[config.mk]
export PLATFORM = asap7
export DESIGN_NAME = mul_dispatch
export DESIGN_NICKNAME = d
export VERILOG_FILES = /design/src/rtl/mul_pkg.sv /design/src/rtl/mul_op_fifo.sv /design/src/rtl/mul_dispatch.sv
export SDC_FILE = /design/constraint.sdc
export NUM_CORES = 1
export LEC_CHECK = 0
export ABC_AREA = 1
export BUFFER_PORTS_ARGS = -buffer_cell BUFx2_ASAP7_75t_R
export CAP_MARGIN = 25
export CORE_UTILIZATION = 45
export CORNER = TC
export DETAILED_ROUTE_END_ITERATION = 6
export GPL_TIMING_DRIVEN = 0
export PLACE_DENSITY = 0.72
export SYNTH_ARGS = -nofsm -noshare
export SYNTH_HDL_FRONTEND = slang
export SYNTH_SLANG_ARGS = --single-unit
[constraint.sdc]
# times in ps, capacitances in fF
create_clock -name clk -period 323 [get_ports clk]
set_clock_uncertainty 5 [all_clocks]
set_input_delay 32.3 -clock clk [delete_from_list [all_inputs] [get_ports clk]]
set_output_delay 32.3 -clock clk [all_outputs]
set_load 0.5 [all_outputs]
[src/rtl/mul_pkg.sv]
// Shared types and defaults for the multiplier dispatch block.
package mul_pkg;

    localparam int unsigned MUL_W     = 8;
    localparam int unsigned MUL_DEPTH = 4;
    localparam int unsigned MUL_LAT   = 8;

    typedef enum logic [1:0] {
        ST_IDLE = 2'd0,
        ST_LOAD = 2'd1,
        ST_WAIT = 2'd2,
        ST_HOLD = 2'd3
    } state_e;

    function automatic int unsigned cnt_width(input int unsigned lat);
        return (lat > 1) ? $clog2(lat) : 1;
    endfunction

    localparam int unsigned MUL_CNT_W = cnt_width(MUL_LAT);

endpackage

[src/rtl/mul_op_fifo.sv]
// Operand-pair FIFO; count carries an extra MSB so full and empty differ.
module mul_op_fifo
    import mul_pkg::*;
#(
    parameter int unsigned DW    = 2 * MUL_W,
    parameter int unsigned DEPTH = MUL_DEPTH
) (
    input  logic          clk,
    input  logic          reset,
    input  logic          push_i,
    input  logic [DW-1:0] data_i,
    input  logic          pop_i,
    output logic [DW-1:0] head_o,
    output logic          full_o,
    output logic          empty_o
);

    localparam int unsigned AW = $clog2(DEPTH);

    logic [DW-1:0] mem_q [DEPTH];
    logic [AW-1:0] wr_q, rd_q;
    logic [AW:0]   cnt_q;
    logic          do_push, do_pop;

    assign full_o  = (cnt_q == (AW+1)'(DEPTH));
    assign empty_o = (cnt_q == '0);
    assign do_push = push_i && !full_o;
    assign do_pop  = pop_i && !empty_o;
    assign head_o  = mem_q[rd_q];

    always_ff @(posedge clk) begin
        if (do_push) mem_q[wr_q] <= data_i;
    end

    always_ff @(posedge clk) begin
        if (reset) begin
            wr_q  <= '0;
            rd_q  <= '0;
            cnt_q <= '0;
        end else begin
            if (do_push) wr_q <= wr_q + AW'(1);
            if (do_pop)  rd_q <= rd_q + AW'(1);
            unique case ({do_push, do_pop})
                2'b10:   cnt_q <= cnt_q + (AW+1)'(1);
                2'b01:   cnt_q <= cnt_q - (AW+1)'(1);
                default: cnt_q <= cnt_q;
            endcase
        end
    end

endmodule

[src/rtl/mul_dispatch.sv]
// Feeds queued operand pairs to seq_mul and returns products in order.
module mul_dispatch
    import mul_pkg::*;
#(
    parameter int unsigned W           = MUL_W,
    parameter int unsigned DEPTH       = MUL_DEPTH,
    parameter int unsigned MUL_LATENCY = MUL_LAT
) (
    input  logic           clk,
    input  logic           reset,
    input  logic           in_valid,
    output logic           in_ready,
    input  logic [W-1:0]   in_a,
    input  logic [W-1:0]   in_b,
    output logic           mul_write,
    output logic [W-1:0]   mul_a,
    output logic [W-1:0]   mul_b,
    input  logic [2*W-1:0] mul_prod,
    output logic           out_valid,
    input  logic           out_ready,
    output logic [2*W-1:0] out_prod,
    output logic           busy
);

    localparam int unsigned CW = cnt_width(MUL_LATENCY);

    state_e         state_q, state_d;
    logic [CW-1:0]  cnt_q, cnt_d;
    logic [W-1:0]   a_q, a_d, b_q, b_d;
    logic           ov_q, ov_d;
    logic [2*W-1:0] prod_q, prod_d;
    logic [2*W-1:0] head;
    logic           full, empty, pop;

    mul_op_fifo #(.DW(2*W), .DEPTH(DEPTH)) u_fifo (
        .clk    (clk),
        .reset  (reset),
        .push_i (in_valid),
        .data_i ({in_a, in_b}),
        .pop_i  (pop),
        .head_o (head),
        .full_o (full),
        .empty_o(empty)
    );

    assign in_ready  = !full;
    assign mul_a     = a_q;
    assign mul_b     = b_q;
    assign out_valid = ov_q;
    assign out_prod  = prod_q;
    assign busy      = (state_q != ST_IDLE) || !empty;

    always_comb begin
        state_d   = state_q;
        cnt_d     = cnt_q;
        a_d       = a_q;
        b_d       = b_q;
        ov_d      = ov_q;
        prod_d    = prod_q;
        pop       = 1'b0;
        mul_write = 1'b0;
        unique case (state_q)
            ST_IDLE: begin
                if (!empty) begin
                    pop      = 1'b1;
                    {a_d, b_d} = head;
                    state_d  = ST_LOAD;
                end
            end
            ST_LOAD: begin
                mul_write = 1'b1;
                cnt_d     = '0;
                state_d   = ST_WAIT;
            end
            ST_WAIT: begin
                cnt_d = cnt_q + CW'(1);
                if (cnt_q == CW'(MUL_LATENCY - 1)) begin
                    prod_d  = mul_prod;
                    ov_d    = 1'b1;
                    state_d = ST_HOLD;
                end
            end
            ST_HOLD: begin
                if (out_ready) begin
                    ov_d = 1'b0;
                    if (!empty) begin
                        pop      = 1'b1;
                        {a_d, b_d} = head;
                        state_d  = ST_LOAD;
                    end else begin
                        state_d = ST_IDLE;
                    end
                end
            end
            default: state_d = ST_IDLE;
        endcase
    end

    always_ff @(posedge clk) begin
        if (reset) begin
            state_q <= ST_IDLE;
            cnt_q   <= '0;
            a_q     <= '0;
            b_q     <= '0;
            ov_q    <= 1'b0;
            prod_q  <= '0;
        end else begin
            state_q <= state_d;
            cnt_q   <= cnt_d;
            a_q     <= a_d;
            b_q     <= b_d;
            ov_q    <= ov_d;
            prod_q  <= prod_d;
        end
    end

endmodule

* Word level (Yosys, flattened, before mapping) *
Memory sizes are Yosys's and may differ from the RTL's. A register that Yosys moved wholly into a read port is not among the register bits.
Cells that the tools add are included.

operators by class
  shift-type cells = 0
  magnitude comparators = 0
  equality and inequality tests = 10
  muxes and demuxes = 24
  bitwise gates (word level) = 0
  multipliers = 0
  reduce and logical (&&, ||, !) cells = 16
  add/sub/neg operators = 5
  div/mod/pow operators = 0

operators with widths
  kind                                                                    count
  8-bit two-way mux                                                       4
  8-bit one-hot mux with 2 select lines                                   2
  3-bit one-hot mux with 2 select lines                                   2
  2-bit two-way mux                                                       5
  2-bit nonzero test                                                      5
  1-bit two-way mux                                                       8
  2-bit one-hot mux with 4 select lines                                   1
  3-bit by 1-bit adder with 3-bit output (second input constant)          2
  2-bit equality test (second input constant)                             3
  3-bit equality test (second input constant)                             2
  2-bit != test (second input constant)                                   3
  3-bit AND reduction                                                     2
  2-bit by 1-bit adder with 2-bit output (second input constant)          2
  2-bit by 1-bit equality test with 1-bit output (second input constant)  2
  1-bit one-hot mux with 2 select lines                                   2
  2-bit AND reduction                                                     2
  3-bit zero test                                                         1
  3-bit by 1-bit subtractor with 3-bit output (second input constant)     1
  1-bit logical AND                                                       2
  1-bit zero test                                                         2
  2-bit zero test                                                         1
  1-bit logical OR                                                        1

word-level totals
  bits in writable memories = 64
  flip-flop bits (word level) = 45
  bits in latches = 0
  memories = 1
  bits in read-only memories = 0
  input bits = 36

memory list
  name          words  width  read ports  clocked after Yosys merged registers in  write ports  RTL line           RTL
  u_fifo.mem_q  4      16     1           1                                        1            mul_op_fifo.sv:20  logic [DW-1:0] mem_q [DEPTH];

* Depth between registers and ports, before layout *
Gate-level depths: netlist of the first run.

  depth in word-level cells = 7
  mapped depth = 9
  depth with buffers taken out = 8

* Hierarchy *
A second synthesis of the first run with hierarchy kept.

second synthesis, totals
  cell total of the unflattened synthesis = 572
  area, all modules = 78.732 µm²

modules (own cells, without submodules)
  module        cells each  seq. area each (µm²)  times used  area each (µm²)
  mul_op_fifo   354         21.287                1           49.455
  mul_dispatch  218         11.081                1           29.277

* Worst setup path before layout of the first run *
Ideal clock, no wire load.

  path kind = register -> register
  from = register u_fifo.cnt_q[0]
  to = memory u_fifo.mem_q[0][10] (netlist bit)
  arrival time = 235.0 ps
  period minus slack after synthesis = 257.5 ps
  path slack = 65.5 ps
  library setup time = 17.5 ps
  cell stages (with the launch flop) = 7
  path through = DFFHQNx1 -> NAND2x2 -> OAI21x1 -> OR3x2 -> BUFx6f -> NAND2x1 -> OA21x2

on the way
  longest elaborated chain between the ends = 5

RTL lines
  what                                     RTL line           RTL
  start: declaration                       mul_op_fifo.sv:22  logic [AW:0] cnt_q;
  start signal: assignment                 mul_op_fifo.sv:44  2'b10: cnt_q <= cnt_q + (AW+1)'(1);
  start signal: assignment                 mul_op_fifo.sv:45  2'b01: cnt_q <= cnt_q - (AW+1)'(1);
  start signal: assignment                 mul_op_fifo.sv:46  default: cnt_q <= cnt_q;
  3-bit equality test                      mul_op_fifo.sv:25  assign full_o = (cnt_q == (AW+1)'(DEPTH));
  1-bit zero test                          mul_op_fifo.sv:27  assign do_push = push_i && !full_o;
  1-bit logical AND                        mul_op_fifo.sv:27
  1-bit two-way mux                        mul_op_fifo.sv:32  if (do_push) mem_q[wr_q] <= data_i;
  1-bit two-way mux (not written as such)  mul_op_fifo.sv:32
  end: declaration                         mul_op_fifo.sv:20

Every way passes these cells.

* Worst setup path in the final report of the first run *
  from = register u_fifo.cnt_q[1]
  to = register u_fifo.wr_q[1]

on the way
  longest elaborated chain between the ends = 3

RTL lines
  what                    RTL line           RTL
  3-bit equality test     mul_op_fifo.sv:25
  1-bit zero test         mul_op_fifo.sv:27
  1-bit logical AND       mul_op_fifo.sv:27
  end signal: assignment  mul_op_fifo.sv:41  if (do_push) wr_q <= wr_q + AW'(1);
  end: declaration        mul_op_fifo.sv:21  logic [AW-1:0] wr_q, rd_q;

Every way passes these cells.
A chain may end at the register's enable or synchronous reset.

==> results of run 1 <==
-- layout by cell type (no fill, tap or decap), drive strengths merged --
master / instances
NAND2: 112
OAI21: 5
OA211: 18
AO32: 16
DFFHQN: 111
XOR2: 1
NAND3: 1
OA21: 82
AND2: 3
AOI211: 1
AO21: 18
OR3: 23
OR2: 2
BUF: 162
AOI21: 20
NOR2: 30
AND3: 5
INV: 47
-- synthesized netlist by cell type --
library cell  instances  share of area, %
DFFHQNx1            111                46
NAND2x1             109                13
OA21x2               82                12
INVx1                44               2.7
NOR2x1               26               3.2
BUFx2                22               2.3
OR3x1                21               2.6
AOI21x1              20               3.3
OA211x2              18               3.0
AO32x1               16               2.6
AO21x2               13               1.9
BUFx6f                6               1.2
AND3x1                5              0.61
AO21x1                5              0.61
OAI21x1               5              0.82
BUFx3                 4              0.49
NOR2x2                4              0.82
NAND2x2               3              0.61
AND2x2                2              0.25
BUFx12f               2              0.74
OR2x2                 2              0.25
OR3x2                 2              0.29
AND2x4                1              0.20
AOI211x1              1              0.25
BUFx4f                1              0.16
INVx2                 1             0.082
NAND3x1               1              0.23
XOR2x2                1              0.23
-- kinds of logic after synthesis --
kind of cell | after synthesis
flops | 111
compound gates | 160
xor+xnor | 1
buf+inv | 80
simple gates | 176
-- worst max path at each step --
stage / slack (ps) / from / endpoint / cells past startpoint
after global routing: 33 / u_fifo.cnt_q[1] / u_fifo.wr_q[1] / 7
after CTS: 43 / u_fifo.cnt_q[1] / u_fifo.mem_q[1][0] / 6
after detailed placement: 43 / u_fifo.cnt_q[0] / mul_a[0] / 6
final: 41 / u_fifo.cnt_q[1] / u_fifo.wr_q[1] / 7
after global placement: 47 / u_fifo.cnt_q[0] / u_fifo.mem_q[2][8] / 6
after floorplan: 66 / u_fifo.cnt_q[0] / u_fifo.mem_q[0][10] / 6
-- critical path: stages, from the launching register on --
cell      delay (ps)
DFFHQNx1          72
NAND2x2           19
OAI21x1           44
NOR2x2            33
AND2x4            35
BUFx12f           25
NOR2x2             9
OA21x2            22
-- area by class of cell --
cell class	count	area (µm²)	area share, %
Timing Repair Buffer	114	8.311	9.930
Clock buffer	13	1.385	1.655
Buffer	35	3.470	4.146
Sequential cell	111	32.37	38.68
Multi-Input combinational cell	337	33.32	39.81
Tap cell	92	2.683	3.206
Clock inverter	2	0.1750	0.2091
Inverter	45	1.983	2.369
-- timing repair --
| item | 4_1_cts | 5_1_grt |
|---|---|---|
| endpoints found under the hold margin | 70 | 19 |
| setup buffers | 0 | 0 |
| hold buffers | 38 | 6 |
-- power by group through the flow --
stage / sequential (mW) / combinational (mW) / clock [mW]
global route: 0.814 / 0.748 / 0.221
global placement: 0.822 / 0.692 / 0
finish: 0.804 / 0.709 / 0.206
CTS: 0.804 / 0.711 / 0.209
floorplan: 0.814 / 0.596 / 0
detailed placement: 0.824 / 0.700 / 0
-- metal layers --
| layer | vias to the layer above | wire length [µm] | part of all wire, % | track usage (%) |
|---|---|---|---|---|
| M7 | - | 0 | 0 | 0 |
| M2 | 2652 | 549 | 39 | 19.02 |
| M4 | 35 | 141 | 10 | 1.963 |
| M6 | 0 | 0 | 0 | 0 |
| M5 | 0 | 37 | 2.6 | 2.806 |
| M1 | 1996 | - | - | - |
| M3 | 266 | 681 | 48 | 16.94 |
-- sequential cells by signal (all words and copies together) (netlist names), named ones only --
register,cells
out_valid,1
u_fifo.cnt_q,3
u_fifo.rd_q,2
state_q,2
u_fifo.mem_q,64
out_prod,16
mul_a,8
u_fifo.wr_q,2
cnt_q,3
mul_b,8
-- metrics by stage --
step,power (mW),hold WS [ps],worst slack [ps],instances,util [%]
2_1_floorplan,1.410,35.50,65.55,528,-
3_3_place_gp,1.513,46.72,46.96,690,50.72
3_5_place_dp,1.524,48.54,42.68,690,50.72
4_1_cts,1.725,0.08842,42.65,743,53.50
5_1_grt,1.783,3.922,33.00,749,53.79
6_report,1.718,7.693,40.58,749,53.79
==> results.cfg, run 1 <==
[detailed_routing]
drtAntennaViolNets = 0
via_per_inst = 6.607
first_iter_violations = 97
vias = 4949
wl_per_cell_um = 1.880
routed_wl_um = 1408
dr.pass1.iters = 4
drc = 0

[synthesis]
ys_seq_elements = 111
synth_simple_gate_area_share_pct = 22.44
ys_seq_area_share_pct = 45.50
synth.avg_cell_area_um2 = 0.1347
synth_xor_area_share_pct = 0.2255
yosysUniqueCellTypes = 28
synth_nets = 564
synth_fa_ha_area_share_pct = 0
synthCells = 528
synth_compound_area_share_pct = 24.16
synth_warnings = 1
synth_comb_area_leader = compound AO/OA/AOI/OAI gates
synthesis.area_um2 = 71.14

[power]
p_int_mw = 1.137
power.switching_uw = 581.2
comb_power_share_pct = 41.3
swShare_pct = 33.83
ir_drop_v = 0.004100
leakagePower_nw = 73.07
clock_power_share_pct = 12.0
power_density_nw_per_um2 = 20530
seqPwrFrac_pct = 46.8

[timing]
fin_crit_ps = 282.4
finalSetupViolCount = 0
worstMarginPinSlew_ps = 81.51
rsz0062_at_grt = no
fmax_mhz = 3541
relSlewSlack_pct = 74.53
fin_setup_tns_ps = 0
hold_viol = 0
slew_viol_final = 0
fin_crit_sh_pct = 87.44

[clock_network]
cts_tree = built
clockBufferDepth = 2
clk_latency_ps = 67
cts_buffers = 9
cts_sinks = 111
cts-root-buf = BUFx4
htree_levels = 3
cts_resized = 0
clk_pin_slew_worst_paths_ps = 31

[critical_path]
crit_arrival_ps = 332
critical_path_class = reg -> reg
crit_path_start_kind = flop
ff2ff_setup_slack_ps = 41
worstReg2RegEnd = u_fifo.wr_q[1]
worstSetupEndpointType = flop
r2r_start = u_fifo.cnt_q[1]
cp.required_ps = 373
reg2regPathDepth = 7
cp_max_fo = 10

[flow_run]
maxCapViolCount = 0

[final_layout]
area_growth_pct = 17.65
fin_nets = 689
final_cell_area_um2 = 83.69
drive_above_1_share_pct = 44.60
n_antenna_cell = 0
fillCellCount = 791

[min_path]
min_from = in_valid
min_path_type = in -> reg
hold_end = u_fifo.wr_q[0]
worstHoldPathCells = 4

[die]
rows = 46
die_w_um = 14.57
core_area_um2 = 155.6
start_util_pct = 45.72
die_area_um2 = 212.3
io_pins = 72
die_y_um = 14.57

[global_route]
grt_pass1_vias = 4766
grt_max_degree = 17
grt_pass1_wl_um = 2263
overflow = 0
grt_use_total_pct = 8.374

[place]
portBuffers = 70
post_dp_cell_area_um2 = 78.92
dp_hpwl_um = 1015
routabilityCongestion = 0.5728

[run_status]
run_status = finished, final reports clean
No activity file was read; power rests on OpenSTA's default activity.
==> inputs of run 2 (changes only) <==
==> constraint.sdc (replaced) <==
# times in ps, capacitances in fF
create_clock -name clk -period 330 [get_ports clk]
set_clock_uncertainty 5 [all_clocks]
set_input_delay 33 -clock clk [delete_from_list [all_inputs] [get_ports clk]]
set_output_delay 33 -clock clk [all_outputs]
set_load 0.5 [all_outputs]
==> run 2 against run 1 <==
Net effect:
- register-to-register slack improved by 7 ps
- sequential share of layout area about the same
- cell count increased by 0.13%
- hold slack improved by 0.60 ps
- critical path depth unchanged
- non-clock buffer count increased by 1
- combinational power decreased by 2%
- flip-flop and latch count unchanged
- critical path type unchanged
- highest routed layer is now M6
==> results.cfg, run 2 (synthesis gave the netlist of run 1 again) <==
[run_status]
run_status = finished, final reports clean

[timing]
fin_setup_tns_ps = 0
hold_viol = 0
worstMarginPinSlew_ps = 81.51
finalSetupViolCount = 0
holdWs_ps = 8.293
relSlewSlack_pct = 74.53
slew_viol_final = 0
rsz0062_at_grt = no
fin_crit_sh_pct = 85.48
fmax_mhz = 3545
fin_crit_ps = 282.1

[final_layout]
n_antenna_cell = 0
layout_common_cells = BUFx2, DFFHQNx1, NAND2x1
largest-register = u_fifo.mem_q
largest_reg_flops = 64
post-route-util_pct = 53.83
drive_above_1_share_pct = 44.68
area_growth_pct = 17.75
fin_nets = 690
stdcell_count = 750
final_common_cell = BUFx2

[place]
dp_hpwl_um = 1015
dp.cells = 690
routabilityCongestion = 0.5728
portBuffers = 70

[die]
start_util_pct = 45.72
die_w_um = 14.57
rows = 46
die_y_um = 14.57
core_area_um2 = 155.6
io_pins = 72
die_area_um2 = 212.3

[detailed_routing]
vias = 4936
dr.pass1.iters = 4
via_per_inst = 6.581
first_iter_violations = 103
wl_per_cell_um = 1.868
drc = 0
drtAntennaViolNets = 0
routed_wl_um = 1401

[global_route]
grt_max_degree = 17
overflow = 0
grt_pass1_wl_um = 2257
grt_use_total_pct = 8.350
grt_pass1_vias = 4742

[min_path]
min_path_type = in -> reg
worstHoldPathCells = 4

[power]
leakagePower_nw = 73.14
clock_power_share_pct = 12.0
ir_drop_v = 0.004013
power.switching_uw = 568.4
p_int_mw = 1.113
comb_power_share_pct = 41.2
seqPwrFrac_pct = 46.8
total_power_mw = 1.681
swShare_pct = 33.80
power_density_nw_per_um2 = 20070

[critical_path]
reg2regPathDepth = 7
worstSetupEndpointType = flop
critical_path_class = reg -> reg
cp_max_fo = 10
crit_path_start_kind = flop
ff2ff_setup_slack_ps = 48
cp.required_ps = 380
crit_arrival_ps = 332

[clock_network]
cts_setup_buffers = 0
clockBufferDepth = 2
cts_resized = 0
cts_sinks = 111
clk_pin_slew_worst_paths_ps = 30
cts_buffers = 9
clk_latency_ps = 67
cts_tree = built
cts-root-buf = BUFx4
htree_levels = 3

[flow_run]
maxCapViolCount = 0
-- run 2: path summary, 6_finish.rpt --
path                                        to             from
worst max-delay path            u_fifo.wr_q[1]  u_fifo.cnt_q[1]
worst min-delay path            u_fifo.wr_q[0]         in_valid
worst max register to register  u_fifo.wr_q[1]  u_fifo.cnt_q[1]
worst min register to register        cnt_q[2]         cnt_q[2]
-- run 2: final cells by class --
cell class,instances,area (µm²)
flip-flops and latches,111,32.37
multi-input cells,337,33.32
inverters,45,1.983
clock buffers,13,1.385
clock inverters,2,0.1750
fillers,785,71.84
well taps,92,2.683
repair buffers,115,8.384
plain buffers,35,3.470
-- run 2: routing by layer --
metal	vias to the layer above	part of all wire [%]	routed length [µm]	GRT usage [%]
M7	-	0	0	0
M6	0	0.14	2	0
M5	4	2.8	39	2.806
M4	37	9.5	133	1.963
M3	263	48	678	16.91
M2	2634	39	547	18.94
M1	1998	-	-	-
-- run 2: per-stage QoR --
| stage | cell area (µm²) | worst slack, ps |
|---|---|---|
| after floorplan | 71.14 | 72.55 |
| after global placement | 78.92 | 53.96 |
| after detailed placement | 78.92 | 49.68 |
| after CTS | 83.11 | 49.65 |
| after global routing | 83.76 | 40.00 |
| final | 83.76 | 47.90 |
-- run 2: what timing repair did --
action / 4_1_cts / 5_1_grt
setup endpoints to repair: 0 / 0
hold buffers: 36 / 9
hold endpoints to repair: 70 / 29
-- run 2: power by group through the flow --
stage          Sequential [mW]  Clock (mW)  Combinational [mW]
2_1_floorplan            0.797           0               0.584
3_3_place_gp             0.804           0               0.677
3_5_place_dp             0.806           0               0.685
4_1_cts                  0.787       0.205               0.695
5_1_grt                  0.796       0.216               0.732
6_report                 0.786       0.201               0.693
-- run 2: critical path: stages (launching register included) --
cell and delay [ps]:
DFFHQNx1 72, NAND2x2 19, OAI21x1 44, NOR2x2 33, AND2x4 35, BUFx12f 25, NOR2x2 9, OA21x2 22
==> inputs of run 3 (changes only) <==
--- a/config.mk
+++ b/config.mk
@@ -12,7 +12,8 @@
 export CORNER = TC
 export DETAILED_ROUTE_END_ITERATION = 6
 export GPL_TIMING_DRIVEN = 0
-export PLACE_DENSITY = 0.72
+export PLACE_DENSITY_LB_ADDON = 0.2
+export SLEW_MARGIN = 20
 export SYNTH_ARGS = -nofsm -noshare
 export SYNTH_HDL_FRONTEND = slang
 export SYNTH_SLANG_ARGS = --single-unit
==> constraint.sdc (replaced) <==
# times in ps, capacitances in fF
create_clock -name clk -period 360 [get_ports clk]
set_clock_uncertainty 5 [all_clocks]
set_input_delay 36 -clock clk [delete_from_list [all_inputs] [get_ports clk]]
set_output_delay 36 -clock clk [all_outputs]
set_load 0.5 [all_outputs]
==> run 3 against run 2 <==
Net effect:
- final area shrank 0.84%
- critical path depth is 1 lower
- register-to-register slack better by 28 ps
- first-iteration DRC count is 0.97% lower
- via count decreased by 2.7%
- routed wire length increased by 1.3%
- total power fell by 6.2%
- sequential share of layout area is 0.33 points higher
- hold slack got worse by 5.5 ps
==> results.cfg, run 3 (synthesis gave the netlist of run 1 again) <==
[run_status]
run_status = finished, final reports clean

[timing]
worstMarginPinSlew_ps = 83.70
holdWs_ps = 2.821
fin_crit_sh_pct = 78.90
hold_viol = 0
fin_crit_ps = 284.0
rsz0062_at_grt = no
fin_setup_tns_ps = 0
slew_viol_final = 0
relSlewSlack_pct = 73.84
fin_ws_ps = 75.97
fmax_mhz = 3521
finalSetupViolCount = 0

[clock_network]
clk_pin_slew_worst_paths_ps = 31
cts-root-buf = BUFx4
cts_tree = built
clk_latency_ps = 68
cts_buffers = 9
clockBufferDepth = 2
cts_setup_buffers = 0
cts_sinks = 111
htree_levels = 3

[die]
die_w_um = 14.57
die_area_um2 = 212.3
io_pins = 72
start_util_pct = 45.72
die_y_um = 14.57
core_area_um2 = 155.6
rows = 46

[detailed_routing]
first_iter_violations = 102
routed_wl_um = 1419
drc = 0
wl_per_cell_um = 1.933
vias = 4804
route.layer.m2.wl_um = 575
routed-wl-m3_um = 668
via_per_inst = 6.545
dr.pass1.iters = 3
wl_m4_um = 135
drtAntennaViolNets = 0

[critical_path]
critical_path_class = reg -> reg
reg2regPathDepth = 6
worstSetupEndpointType = flop
worstReg2RegEnd = u_fifo.mem_q[2][5]
ff2ff_setup_slack_ps = 76
cp_max_fo = 10
crit_arrival_ps = 336
cp-startpoint = u_fifo.cnt_q[0]
cpPeakStageDelay_ps = 72
slowest_stage = DFFHQNx1
cp.required_ps = 412
cp_cell_sequence = NAND2x2, OAI21x1, OR3x2, BUFx6f, NAND2x1, OA21x2
crit_path_start_kind = flop
crit_family = simple AND/OR/NAND/NOR gates
path_buf_inv = 1
r2r_start = u_fifo.cnt_q[0]

[final_layout]
drive_above_1_share_pct = 43.30
largest-register = u_fifo.mem_q
layout_common_cells = BUFx2, DFFHQNx1, NAND2x1
final_cell_area_um2 = 83.06
area_growth_pct = 16.77
stdcell_count = 734
n_antenna_cell = 0
fin_nets = 673
final_common_cell = BUFx2
largest_reg_flops = 64
fillCellCount = 820
post-route-util_pct = 53.38

[power]
ir_drop_v = 0.004005
leakagePower_nw = 72.86
total_power_mw = 1.577
power_density_nw_per_um2 = 18990

[place]
dp.cells = 690
dp_hpwl_um = 1010
post_dp_cell_area_um2 = 78.92
portBuffers = 70
dp_slack_ps = 78.73
routabilityCongestion = 0.5809

[global_route]
grt_pass1_wl_um = 2281
grt_use_total_pct = 8.442
overflow = 0
grt_max_degree = 18
grt_pass1_vias = 4578

[min_path]
worstHoldPathCells = 4
min_from = out_ready
min_path_type = in -> reg
hold_end = state_q[0]

[flow_run]
maxCapViolCount = 0
==> run 3: cell type report <==
cell class	instances	area, µm²	share of cell area [%]
Clock buffer	14	1.910	2.299
Tap cell	92	2.683	3.230
Clock inverter	2	0.1895	0.2282
Inverter	45	1.983	2.387
Sequential cell	111	32.37	38.97
Multi-Input combinational cell	337	33.32	40.11
Buffer	35	3.470	4.178
Timing Repair Buffer	98	7.144	8.601
==> run 3: worst register-to-register path: cells and delay by family (launching register included) <==
family | cells | stage delay [ps]
AO/OA/AOI/OAI | 2 | 58
buffers and inverters | 1 | 32
flip-flops | 1 | 72
AND/OR/NAND/NOR | 3 | 106
==> run 3: worst max path at each step <==
| stage | slack, ps | cells after the start | to |
|---|---|---|---|
| final | 76 | 6 | u_fifo.mem_q[2][5] |
| after global routing | 68 | 6 | u_fifo.mem_q[2][10] |
| after CTS | 77 | 6 | u_fifo.mem_q[2][5] |
| after detailed placement | 79 | 6 | u_fifo.mem_q[2][10] |
| after global placement | 82 | 6 | u_fifo.mem_q[0][11] |
| after floorplan | 103 | 6 | u_fifo.mem_q[0][10] |
==> run 3: report_power, final <==
| part | leakage (nW) | total, mW | switching, mW | internal (mW) |
|---|---|---|---|---|
| Clock | 2.74 | 0.222 | 0.120 | 0.103 |
| Sequential | 25.0 | 0.720 | 0.106 | 0.614 |
| Combinational | 45.1 | 0.634 | 0.301 | 0.333 |
| Total | 72.9 | 1.58 | 0.527 | 1.05 |
==> run 3: what timing repair did <==
action | CTS | global route
hold buffers | 18 | 10
setup endpoints to repair | 0 | 0
hold endpoints to repair | 66 | 20
gates resized for setup | 0 | 0
==> run 3: layer usage <==
layer / share of wire, % / vias to the layer above / global-route usage (%)
M3: 47 / 234 / 16.77
M6: 0 / 0 / 0
M4: 9.5 / 35 / 2.225
M5: 2.7 / 0 / 2.670
M2: 41 / 2570 / 19.48
M1: - / 1965 / -
M7: 0 / - / 0
